Note: the PDK is modified. The flow below ran on IHP SG13G2 with a modified .lib file, in which the cells' delays, pin capacitances and power were randomly rescaled. The results are therefore not those of the original IHP SG13G2. The other PDK files (.lef, .gds, wire RC) are unchanged.

### src/rtl/mem_pkg.sv
// Shared types and constants for the data-memory responder.
// Holds the FSM state encoding, the latency counter width and the address check.
package mem_pkg;

    localparam int CNT_W  = 4;
    localparam int ADDR_W = 32;

    typedef enum logic [1:0] {
        IDLE = 2'd0,
        WAIT = 2'd1,
        RESP = 2'd2
    } state_t;

    // A byte address is bad when it is not word aligned or lands past the last word.
    function automatic logic addr_error(input logic [ADDR_W-1:0] addr,
                                        input logic [ADDR_W-1:0] entries);
        return (addr[1:0] != 2'b00) || ({2'b00, addr[ADDR_W-1:2]} >= entries);
    endfunction

endpackage

### src/rtl/dmem_array.sv
// Single-port word storage: synchronous write, registered read.
// Contents start at zero and are never touched by reset.
module dmem_array #(
    parameter int BIT_WIDTH   = 32,
    parameter int ENTRY_COUNT = 32,
    localparam int IDX_W      = $clog2(ENTRY_COUNT)
) (
    input  logic                 clk,
    input  logic                 en,
    input  logic                 we,
    input  logic [IDX_W-1:0]     idx,
    input  logic [BIT_WIDTH-1:0] wdata,
    output logic [BIT_WIDTH-1:0] rdata
);

    logic [BIT_WIDTH-1:0] mem [ENTRY_COUNT] = '{default: '0};

    always_ff @(posedge clk) begin
        if (en) begin
            if (we) begin
                mem[idx] <= wdata;
            end else begin
                rdata <= mem[idx];
            end
        end
    end

endmodule

### src/rtl/dmem_responder.sv
// Fixed-latency data-memory responder: one outstanding request, IDLE -> WAIT -> RESP.
// The array is touched only on the WAIT->RESP edge, so reset in WAIT cancels the access.
module dmem_responder
    import mem_pkg::*;
#(
    parameter int BIT_WIDTH   = 32,
    parameter int ENTRY_COUNT = 32,
    parameter int LATENCY     = 2
) (
    input  logic                 clk,
    input  logic                 rst,
    input  logic                 req_valid,
    output logic                 req_ready,
    input  logic                 req_we,
    input  logic [ADDR_W-1:0]    req_addr,
    input  logic [BIT_WIDTH-1:0] req_wdata,
    output logic                 rsp_valid,
    input  logic                 rsp_ready,
    output logic [BIT_WIDTH-1:0] rsp_rdata,
    output logic                 rsp_err,
    output logic                 busy,
    output state_t               dbg_state
);

    localparam int IDX_W = $clog2(ENTRY_COUNT);

    if (LATENCY < 1 || LATENCY > (2**CNT_W) - 1) begin : g_bad_latency
        $error("dmem_responder: LATENCY must be in 1..15");
    end

    state_t               state;
    logic [CNT_W-1:0]     cnt;
    logic                 we_q;
    logic [ADDR_W-1:0]    addr_q;
    logic [BIT_WIDTH-1:0] wdata_q;
    logic                 rsp_valid_q;
    logic                 rsp_err_q;
    logic                 rd_hit_q;
    logic                 err_now;
    logic                 access;
    logic                 arr_en;
    logic [BIT_WIDTH-1:0] arr_rdata;

    assign err_now = addr_error(addr_q, ADDR_W'(ENTRY_COUNT));
    assign access  = (state == WAIT) && (cnt == CNT_W'(1));
    assign arr_en  = access && !rst && !err_now;

    dmem_array #(
        .BIT_WIDTH  (BIT_WIDTH),
        .ENTRY_COUNT(ENTRY_COUNT)
    ) u_array (
        .clk  (clk),
        .en   (arr_en),
        .we   (we_q),
        .idx  (addr_q[IDX_W+1:2]),
        .wdata(wdata_q),
        .rdata(arr_rdata)
    );

    // Handshakes: a transfer happens on a rising edge where valid && ready are both high;
    // the request side is ready only in IDLE, the response is held stable in RESP until taken.
    always_ff @(posedge clk) begin
        if (rst) begin
            state       <= IDLE;
            cnt         <= '0;
            we_q        <= 1'b0;
            addr_q      <= '0;
            wdata_q     <= '0;
            rsp_valid_q <= 1'b0;
            rsp_err_q   <= 1'b0;
            rd_hit_q    <= 1'b0;
        end else begin
            case (state)
                IDLE: begin
                    if (req_valid) begin
                        we_q    <= req_we;
                        addr_q  <= req_addr;
                        wdata_q <= req_wdata;
                        cnt     <= CNT_W'(LATENCY);
                        state   <= WAIT;
                    end
                end
                WAIT: begin
                    if (cnt == CNT_W'(1)) begin
                        cnt         <= '0;
                        state       <= RESP;
                        rsp_valid_q <= 1'b1;
                        rsp_err_q   <= err_now;
                        rd_hit_q    <= !we_q && !err_now;
                    end else begin
                        cnt <= cnt - CNT_W'(1);
                    end
                end
                RESP: begin
                    if (rsp_ready) begin
                        state       <= IDLE;
                        rsp_valid_q <= 1'b0;
                        rsp_err_q   <= 1'b0;
                        rd_hit_q    <= 1'b0;
                    end
                end
                default: begin
                    state <= IDLE;
                end
            endcase
        end
    end

    // Read data lives in the array's output register; it is only exposed for a good read.
    assign rsp_rdata = rd_hit_q ? arr_rdata : '0;
    assign rsp_valid = rsp_valid_q;
    assign rsp_err   = rsp_err_q;
    assign req_ready = (state == IDLE);
    assign busy      = (state != IDLE);
    assign dbg_state = state;

endmodule

### config.mk
export PLATFORM = ihp-sg13g2
export DESIGN_NAME = dmem_responder
export DESIGN_NICKNAME = d
export VERILOG_FILES = /design/src/rtl/mem_pkg.sv /design/src/rtl/dmem_array.sv /design/src/rtl/dmem_responder.sv
export SDC_FILE = /design/constraint.sdc
export NUM_CORES = 1
export LEC_CHECK = 0
export BUFFER_PORTS_ARGS = -buffer_cell sg13g2_buf_4
export CAP_MARGIN = 20
export CORE_MARGIN = 35
export CORE_UTILIZATION = 65
export CTS_CLUSTER_SIZE = 7
export DETAILED_ROUTE_END_ITERATION = 16
export GPL_TIMING_DRIVEN = 0
export LIB_FILES = /design/modified/sg13g2_stdcell_typ_1p20V_25C.lib
export PLACE_DENSITY = 0.91
export RECOVER_POWER = 25
export SLEW_MARGIN = 20
export SYNTH_ARGS = -nofsm -noshare
export SYNTH_HDL_FRONTEND = slang
export SYNTH_SLANG_ARGS = --single-unit
### constraint.sdc
create_clock -name clk -period 3.46 [get_ports clk]
set_input_delay 0.692 -clock clk [delete_from_list [all_inputs] [get_ports clk]]
set_output_delay 0.692 -clock clk [all_outputs]
set_load 0.03 [all_outputs]
### ihp-sg13g2_excerpts/config.mk
# Excerpt of ihp-sg13g2/config.mk
# A value set with ?= is a default, which the design's own settings replace.
export DONT_USE_CELLS += \
sg13g2_lgcp_1 \
sg13g2_sighold \
sg13g2_slgcp_1 \
sg13g2_dfrbp_2
export IO_PLACER_V ?= Metal2
export IO_PLACER_H ?= Metal3
export CORE_MARGIN ?= 17.5
export PLACE_DENSITY ?= 0.65
export MIN_ROUTING_LAYER    ?= Metal2
export MAX_ROUTING_LAYER    ?= Metal5
### ihp-sg13g2_excerpts/tech.lef
# Excerpt of ihp-sg13g2/lef/sg13g2_tech.lef
LAYER Metal2
  TYPE ROUTING ;
  DIRECTION VERTICAL ;
  PITCH 0.48 ;
  WIDTH 0.20 ;
END Metal2
LAYER Metal3
  TYPE ROUTING ;
  DIRECTION HORIZONTAL ;
  PITCH 0.42 ;
  WIDTH 0.20 ;
END Metal3
LAYER Metal4
  TYPE ROUTING ;
  DIRECTION VERTICAL ;
  PITCH 0.48 ;
  WIDTH 0.20 ;
END Metal4
LAYER Metal5
  TYPE ROUTING ;
  DIRECTION HORIZONTAL ;
  PITCH 0.42 ;
  WIDTH 0.20 ;
END Metal5
# Excerpt of ihp-sg13g2/lef/sg13g2_stdcell.lef
SITE CoreSite
  CLASS CORE ;
  SIZE 0.48 BY 3.78 ;
END CoreSite
### ihp-sg13g2_excerpts/setRC.tcl
# Excerpt of ihp-sg13g2/setRC.tcl
# Resistance in kohm and capacitance in pF, per um of wire. Final timing uses extracted values instead.
set_layer_rc -layer Metal2 -resistance 2.53519E-03 -capacitance 1.69121E-04
set_layer_rc -layer Metal3 -resistance 1.54329E-03 -capacitance 1.82832E-04
set_layer_rc -layer Metal4 -resistance 6.31424E-04 -capacitance 1.66454E-04
set_layer_rc -layer Metal5 -resistance 6.84051E-04 -capacitance 8.57431E-05
set_wire_rc -signal -resistance 2.07259E-03 -capacitance 1.73072E-04
set_wire_rc -clock -resistance 2.48603E-03 -capacitance 1.44812E-04
### ihp-sg13g2_excerpts/modified/cells.lib
/* Modified .lib (not the original IHP SG13G2 values) */
/* An excerpt, not the whole library; the values are the modified ones that the flow read. It holds,
   for a selection of cell families, the type with the most total area after synthesis of run 1. It
   also covers part of the worst setup path after synthesis of run 1. Delay tables are given for
   some arcs of that path, cut to the rows and columns near its slews and loads. Of an arc's
   conditions, only those that set its delay on the path are kept. The other tables are samples, cut
   to their first index points. Other cells, attributes and tables are omitted. */
/* /design/modified/sg13g2_stdcell_typ_1p20V_25C.lib (modified) */
library (sg13g2_stdcell_typ_1p20V_25C) {
  delay_model : table_lookup;
  capacitive_load_unit (1,pf);
  leakage_power_unit : "1pW";
  time_unit : "1ns";
  voltage_unit : "1V";
  nom_voltage : 1.2;
  power_lut_template (POWER_7x7ds1) {
    variable_1 : input_transition_time;
    variable_2 : total_output_net_capacitance;
  }
  lu_table_template (TIMING_DELAY_7x7ds1) {
    variable_1 : input_net_transition;
    variable_2 : total_output_net_capacitance;
  }
  power_lut_template (passive_POWER_7x1ds1) {
    variable_1 : input_transition_time;
  }
  cell (sg13g2_a21oi_1) {
    area : 9.072;
    cell_leakage_power : 106.464;
    pin (Y) {
      direction : "output";
      function : "!((A1*A2)+B1)";
      max_capacitance : 0.3;
      timing () {
        related_pin : "A1";
        timing_sense : negative_unate;
        timing_type : combinational;
        cell_rise (TIMING_DELAY_7x7ds1) {
          index_1 ("0.0186, 0.0966");
          index_2 ("0.001, 0.0234, 0.039");
          values ( \
            "0.0835002, 0.318091, 0.47835", \
            "0.129313, 0.375868, 0.536882" \
          );
        }
      }
    }
    pin (A1) {
      direction : "input";
      capacitance : 0.00253169;
    }
    pin (A2) {
      direction : "input";
      capacitance : 0.00256157;
    }
    pin (B1) {
      direction : "input";
      capacitance : 0.00241776;
    }
  }
  cell (sg13g2_and2_1) {
    area : 9.072;
    cell_leakage_power : 170.636;
    pin (X) {
      direction : "output";
      function : "(A*B)";
      max_capacitance : 0.3;
      timing () {
        related_pin : "A";
        timing_sense : positive_unate;
        timing_type : combinational;
        cell_rise (TIMING_DELAY_7x7ds1) {
          index_1 ("0.0186, 0.0966");
          index_2 ("0.001, 0.0234");
          values ( \
            "0.0735902, 0.149941", \
            "0.109321, 0.186752" \
          );
        }
      }
    }
    pin (A) {
      direction : "input";
      capacitance : 0.00200862;
    }
    pin (B) {
      direction : "input";
      capacitance : 0.00200353;
    }
  }
  cell (sg13g2_buf_1) {
    area : 7.2576;
    pin (X) {
      direction : "output";
      function : "A";
      max_capacitance : 0.3;
      timing () {
        related_pin : "A";
        timing_sense : positive_unate;
        timing_type : combinational;
        cell_fall (TIMING_DELAY_7x7ds1) {
          index_1 ("0.0186, 0.0966");
          index_2 ("0.001, 0.0234");
          values ( \
            "0.0595491, 0.121917", \
            "0.0965939, 0.160614" \
          );
        }
      }
    }
    pin (A) {
      direction : "input";
      capacitance : 0.00178808;
    }
  }
  cell (sg13g2_buf_16) {
    area : 45.36;
    cell_leakage_power : 2521.41;
    pin (X) {
      direction : "output";
      function : "A";
      max_capacitance : 4.8;
      timing () {
        related_pin : "A";
        timing_sense : positive_unate;
        timing_type : combinational;
        cell_fall (TIMING_DELAY_7x7ds1) {
          index_1 ("0.0186, 0.0966, 0.174");
          index_2 ("0.001, 0.3744");
          values ( \
            "0.0713289, 0.146403", \
            "0.113177, 0.189713", \
            "0.140963, 0.219806" \
          );
        }
      }
    }
    pin (A) {
      direction : "input";
      capacitance : 0.0134694;
    }
  }
  cell (sg13g2_dfrbpq_1) {
    area : 48.9888;
    cell_leakage_power : 464.57;
    pin (Q) {
      direction : "output";
      function : "IQ";
      max_capacitance : 0.3;
      timing () {
        related_pin : "CLK";
        timing_sense : non_unate;
        timing_type : rising_edge;
        cell_rise (TIMING_DELAY_7x7ds1) {
          index_1 ("0.0186, 0.0966");
          index_2 ("0.001, 0.0234");
          values ( \
            "0.243847, 0.345627", \
            "0.302457, 0.405135" \
          );
        }
      }
    }
    pin (CLK) {
      direction : "input";
      capacitance : 0.00224344;
      internal_power () {
        rise_power (passive_POWER_7x1ds1) {
          index_1 ("0.0186, 0.0966, 0.174");
          values ( \
            "0.0112677, 0.0108737, 0.0109006" \
          );
        }
      }
    }
    pin (D) {
      direction : "input";
      capacitance : 0.00114989;
    }
    pin (RESET_B) {
      direction : "input";
      capacitance : 0.00412019;
    }
    ff (IQ,IQN) {
      clear : "RESET_B'";
      clocked_on : "CLK";
      next_state : "D";
    }
  }
  cell (sg13g2_inv_1) {
    area : 5.4432;
    cell_leakage_power : 90.0946;
    pin (Y) {
      direction : "output";
      function : "!(A)";
      max_capacitance : 0.3;
      timing () {
        related_pin : "A";
        timing_sense : negative_unate;
        timing_type : combinational;
        cell_rise (TIMING_DELAY_7x7ds1) {
          index_1 ("0.0186, 0.0966");
          index_2 ("0.001, 0.0234");
          values ( \
            "0.0275567, 0.113762", \
            "0.0533768, 0.170688" \
          );
        }
      }
    }
    pin (A) {
      direction : "input";
      capacitance : 0.00286745;
    }
  }
  cell (sg13g2_mux2_1) {
    area : 18.144;
    cell_leakage_power : 295.607;
    pin (X) {
      direction : "output";
      function : "(!S*A0)+(S*A1)";
      max_capacitance : 0.3;
      timing () {
        related_pin : "S";
        timing_sense : negative_unate;
        timing_type : combinational;
        when : "(A0 * !A1)";
        cell_rise (TIMING_DELAY_7x7ds1) {
          index_1 ("0.0186, 0.0966, 0.174");
          index_2 ("0.001, 0.0234");
          values ( \
            "0.128274, 0.205132", \
            "0.165238, 0.242212", \
            "0.188226, 0.265171" \
          );
        }
      }
      internal_power () {
        related_pin : "S";
        rise_power (POWER_7x7ds1) {
          index_1 ("0.0186, 0.0966");
          index_2 ("0.001, 0.0234, 0.039");
          values ( \
            "0.00626297, 0.00652559, 0.00654456", \
            "0.00619995, 0.00644924, 0.00648954" \
          );
        }
      }
    }
    pin (A0) {
      direction : "input";
      capacitance : 0.00228005;
    }
    pin (A1) {
      direction : "input";
      capacitance : 0.00236538;
    }
    pin (S) {
      direction : "input";
      capacitance : 0.00414125;
    }
  }
  cell (sg13g2_nand3_1) {
    area : 9.072;
    cell_leakage_power : 133.393;
    pin (Y) {
      direction : "output";
      function : "!(A*B*C)";
      max_capacitance : 0.3;
      internal_power () {
        related_pin : "C";
        rise_power (POWER_7x7ds1) {
          index_1 ("0.0186, 0.0966, 0.174");
          index_2 ("0.001, 0.0234");
          values ( \
            "0.00232837, 0.00234017", \
            "0.00211818, 0.00223454", \
            "0.00217747, 0.0021787" \
          );
        }
      }
    }
    pin (A) {
      direction : "input";
      capacitance : 0.00264939;
    }
    pin (B) {
      direction : "input";
      capacitance : 0.00276873;
    }
    pin (C) {
      direction : "input";
      capacitance : 0.00274084;
    }
  }
  cell (sg13g2_nand4_1) {
    area : 10.8864;
    pin (Y) {
      direction : "output";
      function : "!(A*B*C*D)";
      max_capacitance : 0.3;
      timing () {
        related_pin : "A";
        timing_sense : negative_unate;
        timing_type : combinational;
        cell_fall (TIMING_DELAY_7x7ds1) {
          index_1 ("0.0186, 0.0966");
          index_2 ("0.001, 0.0234, 0.039");
          values ( \
            "0.0651421, 0.269279, 0.408935", \
            "0.0949435, 0.307231, 0.44741" \
          );
        }
      }
    }
    pin (A) {
      direction : "input";
      capacitance : 0.00264135;
    }
    pin (B) {
      direction : "input";
      capacitance : 0.00276951;
    }
    pin (C) {
      direction : "input";
      capacitance : 0.00278674;
    }
    pin (D) {
      direction : "input";
      capacitance : 0.00275939;
    }
  }
  cell (sg13g2_nor2b_1) {
    area : 9.072;
    cell_leakage_power : 147.192;
    pin (Y) {
      direction : "output";
      function : "!(A+!B_N)";
      max_capacitance : 0.3;
    }
    pin (A) {
      direction : "input";
      capacitance : 0.00239725;
    }
    pin (B_N) {
      direction : "input";
      capacitance : 0.00185806;
    }
  }
  cell (sg13g2_nor4_2) {
    area : 21.7728;
    pin (Y) {
      direction : "output";
      function : "!(A+B+C+D)";
      max_capacitance : 0.6;
      timing () {
        related_pin : "A";
        timing_sense : negative_unate;
        timing_type : combinational;
        cell_rise (TIMING_DELAY_7x7ds1) {
          index_1 ("0.0186, 0.0966");
          index_2 ("0.001, 0.0468, 0.078");
          values ( \
            "0.1201, 0.417003, 0.616134", \
            "0.147593, 0.44509, 0.644935" \
          );
        }
      }
    }
    pin (A) {
      direction : "input";
      capacitance : 0.00472228;
    }
    pin (B) {
      direction : "input";
      capacitance : 0.00468807;
    }
    pin (C) {
      direction : "input";
      capacitance : 0.00465109;
    }
    pin (D) {
      direction : "input";
      capacitance : 0.00453786;
    }
  }
  cell (sg13g2_o21ai_1) {
    area : 9.072;
    cell_leakage_power : 163.366;
    pin (Y) {
      direction : "output";
      function : "!((A1+A2)*B1)";
      max_capacitance : 0.3;
      timing () {
        related_pin : "A1";
        timing_sense : negative_unate;
        timing_type : combinational;
        cell_rise (TIMING_DELAY_7x7ds1) {
          index_1 ("0.0186, 0.0966");
          index_2 ("0.001, 0.0234");
          values ( \
            "0.0922413, 0.308605", \
            "0.131581, 0.353324" \
          );
        }
      }
    }
    pin (A1) {
      direction : "input";
      capacitance : 0.00252866;
    }
    pin (A2) {
      direction : "input";
      capacitance : 0.00250545;
    }
    pin (B1) {
      direction : "input";
      capacitance : 0.00240722;
    }
  }
  cell (sg13g2_or2_1) {
    area : 9.072;
    cell_leakage_power : 205.662;
    pin (X) {
      direction : "output";
      function : "(A+B)";
      max_capacitance : 0.3;
      timing () {
        related_pin : "A";
        timing_sense : positive_unate;
        timing_type : combinational;
        cell_rise (TIMING_DELAY_7x7ds1) {
          index_1 ("0.0186, 0.0966, 0.174");
          index_2 ("0.001, 0.0234, 0.039");
          values ( \
            "0.0670764, 0.145586, 0.197271", \
            "0.111301, 0.190433, 0.242182", \
            "0.139821, 0.219988, 0.271688" \
          );
        }
      }
    }
    pin (A) {
      direction : "input";
      capacitance : 0.00192563;
    }
    pin (B) {
      direction : "input";
      capacitance : 0.00179175;
    }
  }
  cell (sg13g2_tiehi) {
    area : 7.2576;
    cell_leakage_power : 66.1954;
    pin (L_HI) {
      direction : "output";
      function : "1";
    }
  }
}
Results with the modified .lib:
=== The excerpt's cells in the synthesized netlist of run 1 ===
{| class="wikitable"
|+ Cells by type
! cell !! number !! area (um2)
|-
| dfrbpq_1 || 1130 || 55357.3
|-
| mux2_1 || 1226 || 22244.5
|-
| nand3_1 || 306 || 2776.0
|-
| buf_16 || 36 || 1633.0
|-
| a21oi_1 || 166 || 1506.0
|-
| buf_1 || 188 || 1364.4
|-
| nand4_1 || 62 || 675.0
|-
| nor2b_1 || 68 || 616.9
|-
| o21ai_1 || 67 || 607.8
|-
| and2_1 || 40 || 362.9
|-
| nor4_2 || 7 || 152.4
|-
| inv_1 || 5 || 27.2
|-
| or2_1 || 1 || 9.1
|-
| tiehi || 1 || 7.3
|-
| other types (16) || 655 || 10603.1
|-
| all cells || 3958 || 97942.9
|}

=== Cell delays on the worst setup path before layout of run 1 ===
No wires, ideal clock.

* Path type: input port to flip-flop
* Arrival at the input port: 0.6920 ns

{| class="wikitable"
|+ Arc by arc
! cell !! pins !! edges !! slew at the input (ns) !! fanout !! load (pF) !! arc delay (ns)
|-
| buf_1 || A -> X || fall -> fall || 0.0000 || 3 || 0.0064 || 0.0655
|-
| inv_1 || A -> Y || fall -> rise || 0.0332 || 3 || 0.0067 || 0.0558
|-
| nand4_1 || A -> Y || rise -> fall || 0.0507 || 1 || 0.0028 || 0.0941
|-
| buf_4 || A -> X || fall -> fall || 0.0856 || 5 || 0.0238 || 0.1250
|-
| nor4_2 || A -> Y || fall -> rise || 0.0395 || 1 || 0.0069 || 0.1656
|-
| buf_8 || A -> X || rise -> rise || 0.1316 || 8 || 0.0222 || 0.1281
|-
| nand3_1 || C -> Y || rise -> fall || 0.0338 || 1 || 0.0028 || 0.0834
|-
| buf_4 || A -> X || fall -> fall || 0.0612 || 5 || 0.0479 || 0.1308
|-
| buf_16 || A -> X || fall -> fall || 0.0582 || 10 || 0.0410 || 0.1007
|-
| mux2_1 || S -> X || fall -> rise || 0.0282 || 1 || 0.0011 || 0.1333
|}

* Arrival: 1.7741 ns
* Data required time: 3.2749 ns
* Path slack: 1.5009 ns

Results with the modified .lib:
==> results.toml, run 1 <==
[outcome]
status = "finished, violations left"
violations = "fanout limit, setup timing"

[sta]
finClkSkew_ns = 0.0188
max_slew_margin = 0.642
period_needed_ns = 3.59
drv_fanout = 2
setup_slack_ns = -0.128
hold_slack_ns = 0.446
hold_viol_final = 0
worst_pin_slew_ns = 0.899
rsz0062_at_grt = "no"
tns_ns = -0.274
maxSlewViolCount = 0
setup_violations = 3
max_freq_mhz = 279
period_share = 1.04

[synth]
ys_warn_count = 1
synth_compound_area_frac = 0.0225
ys_seq_area_frac = 0.565
syn_inst = 3958
synth_xor_area_frac = 0
synth-seq-cells = 1130
synth.avg_cell_area_um2 = 24.7
synthSimpleGateAreaFrac = 0.0697
synthMuxAreaShare = 0.275
yosysTopAreaCell = "dfrbpq_1"
synth_top_area_share = 0.565
synthTopCellsByArea = "dfrbpq_1 57%, mux2_1 23%, mux4_1 4.8%"
synth_area_mm2 = 0.0979
ys_types = 30
synth_comb_area_leader = "multiplexers"

[worst_setup_path]
critPathMaxFanout = 8
cp.depth = 12
slowest_stage = "buf_1"
critical-path-top-delay-family = "buffers and inverters"
worstRegToRegCells = 12
crit_path_start_kind = "register"
worstPathRequired_ns = 3.68
crit_start = "addr_q[2]"
reg2reg_from = "addr_q[2]"
crit_path_end_kind = "register"
max_stage_delay_ns = 0.53
crit_buf_inv = 7
critical_path_class = "reg -> reg"
crit_chain = "buf_4 > buf_1 > nor2_1 > buf_2 > buf_2 > buf_1 > buf_2 > buf_1 > nand3_1 > o21ai_1 > nor4_1 > a21oi_1"
arrival_ns = 3.81

[clock_tree]
cts_tree = "done"
ctsHoldBuffers = 0
clock_path_buffers = 4
cts_root_buf = "buf_16"
cts_setup_buffers = 0
clk_pin_slew_ns = 0.03
insertion_delay_ns = 0.46
cts_sinks = 1130
cts.htree.levels = 5
numCtsBuffers = 211

[floorplan]
die_w_um = 458
std_cell_rows = 101
die-height_um = 458
pin_count = 107
start_util = 0.661
die_area_mm2 = 0.210
core_area_mm2 = 0.148
tapCellCount = 0

[route]
antenna_left = 0
drt_iter0_markers = 5431
dr.pass1.iters = 7
drc_errors = 0
routed_wl_mm = 314
vias_per_cell = 7.38
routedWlPerCell_um = 54.5
vias = 42528

[layout]
drive_above_1_share = 0.0828
nets = 5826
area_growth_pct = 20.1
final_util = 0.794
final_area_mm2 = 0.118

[hold_path]
hold_path_depth = 1
hp-class = "reg -> reg"
hp-start = "u_array.mem[25][17]"

[global_routing]
antenna_found_initial = 2
grt_pass1_vias = 40752
grt_max_degree = 17
grt_use_total = 0.188
grt_overflow_total = 0
grt_pass1_wl_mm = 417

[place]
gp_congestion = 0.543
detailed_place.area_mm2 = 0.110
io_buffer_count = 105
dpl.hpwl_mm = 231

[pwr]
power_density_mw_per_mm2 = 242
p_total_mw = 28.4
p_leak_nw = 3580
irDropWorstVdd_mv = 8.41

[run]
maxCapViolCount = 0
## stage by stage
stage,instances,worst slack (ns)
finish,5762,-0.128
global route,5761,0.00280
detailed placement,5542,-0.857
floorplan,5087,1.50
CTS,5756,0.0256
global placement,5192,0.433
## synth_stat cells
cell type,instances
buf_4,73
o21ai_1,67
dfrbpq_1,1130
and2_1,40
inv_1,5
nand3b_1,1
a21oi_1,166
mux4_1,124
tiehi,1
nor2b_2,1
and3_1,1
nand4_1,62
nor2_2,1
a22oi_1,7
nor4_2,7
buf_1,188
inv_2,1
mux2_1,1226
nor2b_1,68
nand3_1,306
a221oi_1,1
buf_2,100
nor2_1,40
nor4_1,36
buf_16,36
nand2_1,182
nand2b_1,17
nor3_1,3
or2_1,1
buf_8,67
## path summary, 6_finish.rpt
kind	end	slack (ns)
worst max-delay path	u_array.rdata[27]	-0.13
worst min-delay path	u_array.mem[25][17]	0.45
worst max register to register	u_array.rdata[27]	-0.13
worst min register to register	u_array.mem[25][17]	0.45
## cells by family (layout without fill, tap and decap cells)
kind of cell	after synthesis	count (layout)
AO/OA/AOI/OAI	241	241
buffers and inverters	470	1141
flip-flops	1130	1130
multiplexers	1350	1350
other	1	1134
AND/OR/NAND/NOR	766	766
## cell usage in the layout, fill, tap and decap left out, drive strengths merged, types with 17 or more instances in the layout
cell	netlist	routed
tiehi	1	1130
a21oi	166	166
nand2	182	182
nand2b	17	17
nand3	306	306
o21ai	67	67
nor2	41	41
dfrbpq	1130	1130
nand4	62	62
mux2	1226	1226
buf	464	1131
nor4	43	43
and2	40	40
nor2b	69	69
mux4	124	124
## state kept, by name, summed over array words and instances, names as in the netlist, 2 cells and up
signal         cells
addr_q            32
cnt                4
dbg_state          2
u_array.mem     1024
u_array.rdata     32
wdata_q           32
## power breakdown
part           total [mW]  switching (mW)  internal, mW
logic                1.39            1.08         0.309
registers            18.1          0.0183          18.1
clock network        8.87            3.86          5.00
## metal layers
metal / wire length [µm] / track usage
Metal2: 123000 / 0.384
Metal3: 127000 / 0.281
Metal4: 54800 / 0.0880
Metal5: 10300 / 0.0144
## layout make-up
type	instances	area, µm²
Clock buffer	213	9660
Fill cell	4621	30400
Antenna cell	4	21.8
Sequential cell	1130	55400
Timing Repair Buffer	457	4090
Buffer	464	4260
Multi-Input combinational cell	2357	36000
Clock inverter	1	10.9
Tie cell	1130	8200
Inverter	6	34.5
## timing repair
item,4_1_cts,5_1_grt
gates resized for setup,19,4
endpoints found under the hold margin,0,0
pin swaps,2,2
endpoints found under the setup margin,23,5
No activity file was read; power rests on OpenSTA's default activity.
==> run 2, diff against run 1 <==
--- a/config.mk
+++ b/config.mk
@@ -5,6 +5,7 @@
 export SDC_FILE = /design/constraint.sdc
 export NUM_CORES = 1
 export LEC_CHECK = 0
+export ABC_AREA = 1
 export BUFFER_PORTS_ARGS = -buffer_cell sg13g2_buf_4
 export CAP_MARGIN = 20
 export CORE_MARGIN = 35
@@ -13,7 +14,7 @@
 export DETAILED_ROUTE_END_ITERATION = 16
 export GPL_TIMING_DRIVEN = 0
 export LIB_FILES = /design/modified/sg13g2_stdcell_typ_1p20V_25C.lib
-export PLACE_DENSITY = 0.91
+export PLACE_DENSITY = 0.94
 export RECOVER_POWER = 25
 export SLEW_MARGIN = 20
 export SYNTH_ARGS = -nofsm -noshare
Results with the modified .lib:
==> run 2 against run 1 <==
Net effect: power rose by 4.0%; the flow still finishes with violations (fanout limit, setup timing); clock skew fell by 0.0025 ns; register-to-register slack barely moved; first-iteration DRC count rose by 92%; core utilization fell by 2.5 points; area after synthesis rose by 25%; clock-buffer cell count did not move; global-route usage rose by 4.0 points; largest cell class unchanged; critical path depth rose by 5; synthesized cell count rose by 91%.
==> results.toml, run 2 <==
[outcome]
status = "finished, violations left"
violations = "fanout limit, setup timing"

[sta]
setup_slack_ns = -0.129
worst_pin_slew_ns = 0.935
setup_violations = 14
max_freq_mhz = 279
finClkSkew_ns = 0.0164
period_needed_ns = 3.59
rsz0062_at_grt = "no"
max_slew_margin = 0.627
hold_slack_ns = 0.425
period_share = 1.04
tns_ns = -0.540
hold_viol_final = 0
maxSlewViolCount = 0
drv_fanout = 1

[clock_tree]
clk_pin_slew_ns = 0.03
cts_sinks = 1130
cts_root_buf = "buf_16"
insertion_delay_ns = 0.47
cts_tree = "done"
numCtsBuffers = 211
cts.htree.levels = 5
clock_path_buffers = 4
cts_setup_buffers = 0

[synth]
synth-seq-cells = 1130
synthTopCellsByArea = "dfrbpq_1 45%, nor2_2 16%, nand2_1 6.9%"
synth_xor_area_frac = 0.000119
synth_area_mm2 = 0.122
ys_warn_count = 1
syn_inst = 7575
synthSimpleGateAreaFrac = 0.394
yosysTopAreaCell = "dfrbpq_1"
synthMuxAreaShare = 0
synthFlopType = "dfrbpq_1"
synth_commonest_cells = "1,802 x nor2_2, 1,170 x nand2_1, 1,130 x dfrbpq_1"
synth_compound_area_frac = 0.0270
synth_comb_area_leader = "simple AND/OR/NAND/NOR gates"
ys_types = 24
synth.most_common_cell = "nor2_2"
ys_seq_area_frac = 0.453
synth.avg_cell_area_um2 = 16.1
synth_top_area_share = 0.453

[floorplan]
std_cell_rows = 114
die_w_um = 504
tapCellCount = 0
die-height_um = 504
die_area_mm2 = 0.254
start_util = 0.655
pin_count = 107
core_area_mm2 = 0.187

[layout]
final_util = 0.769
regArea_mm2 = 0.0554
largest_register = "u_array.mem"
layout_commonest_cell = "nor2_2"
nets = 9661
layout_common_cells = "1,771 x nor2_2, 1,170 x nand2_1, 1,130 x dfrbpq_1, 1,130 x tiehi, 971 x nor2_1"
n_antenna_cell = 0
drive_above_1_share = 0.305
largest_reg_flops = 1024
multi_input_area_mm2 = 0.0512
fillers = 6680
final_area_mm2 = 0.144
area_growth_pct = 17.4

[route]
drc_errors = 0
drt_iter0_markers = 10448
vias = 67726
routedWlPerCell_um = 47.8
vias_per_cell = 7.06
dr.pass1.iters = 8
routed_wl_mm = 459
antenna_left = 0

[run]
maxCapViolCount = 0

[pwr]
power_density_mw_per_mm2 = 206
irDropWorstVdd_mv = 3.78
power.net_switching_mw = 6.08
p_sw_frac = 0.206
clockPowerShare = 0.305
power_frac_comb = 0.080
pwr-share-seq = 0.615
p_total_mw = 29.5
power.internal_mw = 23.5
p_leak_nw = 5030

[hold_path]
hp-class = "reg -> reg"

[global_routing]
grt_use_metal4 = 0.126
grt_max_degree = 17
grt_use_metal2 = 0.441
antenna_found_initial = 2
grt_use_total = 0.227
busiest_layer = "Metal2"
grt.metal3_usage = 0.336
grt_pass1_wl_mm = 611
grt_pass1_vias = 61251
grt_overflow_total = 0

[worst_setup_path]
critical_path_class = "reg -> reg"
crit_path_end_kind = "register"
arrival_ns = 3.85
crit_path_start_kind = "register"
worstPathRequired_ns = 3.72
critPathMaxFanout = 8

[place]
io_buffer_count = 105
detailed_place.area_mm2 = 0.136
gp_congestion = 0.633
dpl.hpwl_mm = 345
## run 2: changes by cell type after synthesis, sizes merged, moves of 124 or more
cell	change
nor2	+2701
mux2	-1226
nor3	+1106
nand2	+990
inv	+296
nand3	-293
buf	+237
o21ai	+226
mux4	-124
## run 2: worst paths after layout
| kind | slack [ns] | cells after the start | end | start |
|---|---|---|---|---|
| max | -0.13 | 17 | u_array.rdata[21] | addr_q[2] |
| min | 0.42 | 2 | u_array.mem[31][16] | u_array.mem[31][16] |
| max reg2reg | -0.13 | 17 | u_array.rdata[21] | addr_q[2] |
| min reg2reg | 0.42 | 2 | u_array.mem[31][16] | u_array.mem[31][16] |
## run 2: cell type report
type | count | area share
clock inverters | 1 | 0.0000758
tie cells | 1130 | 0.0571
flip-flops and latches | 1130 | 0.385
clock buffers | 213 | 0.0673
multi-input cells | 5441 | 0.356
repair buffers | 675 | 0.0384
inverters | 302 | 0.0116
plain buffers | 701 | 0.0842
## run 2: metrics by stage
stage               cells  setup WS (ns)
CTS                  9593        0.00532
global placement     8809          0.638
global route         9593         0.0104
floorplan            8704           1.56
detailed placement   9379        -0.0464
finish               9593         -0.129
## run 2: power groups by stage
stage | Combinational [mW] | Sequential (mW) | Clock [mW]
global route | 2.31 | 18.2 | 9.22
global placement | 1.80 | 18.3 | 0
CTS | 2.14 | 18.2 | 8.73
detailed placement | 2.11 | 18.3 | 0
finish | 2.37 | 18.2 | 9.01
floorplan | 0.785 | 18.3 | 0
## run 2: logic make-up (layout without fill, tap and decap cells)
group,Yosys count,in the layout
and+or+nand+nor,5076,5076
xor gates and xnor gates,1,1
AOI/OAI and AO/OA,364,364
other,1,1130
buffers and inverters,1003,1892
DFF,1130,1130
## run 2: critical path: stages, from the launching register on
cell and delay, ns:
dfrbpq_1 0.30, buf_4 0.15, nand2_1 0.08, buf_4 0.12, inv_1 0.05, buf_4 0.12
buf_8 0.09, buf_1 0.37, buf_4 0.29, buf_1 0.59, nand2_1 0.16, nand2_1 0.10
nor2_1 0.07, nor2_1 0.30, nor3_1 0.22, nand2_1 0.19, nor2_1 0.12, nor2_1 0.07
## run 2: what timing repair did
| item | in CTS | in global routing |
|---|---|---|
| setup endpoints to repair | 6 | 10 |
| hold buffers | 0 | 0 |
| resized for setup | 3 | 7 |
| cloned | 0 | 0 |
## run 2: layer usage
layer / routed length, µm / vias up / part of all wire
Metal1: - / 27531 / -
Metal3: 178000 / 8331 / 0.39
Metal4: 104000 / 1538 / 0.23
Metal5: 23600 / - / 0.051
Metal2: 153000 / 30326 / 0.33
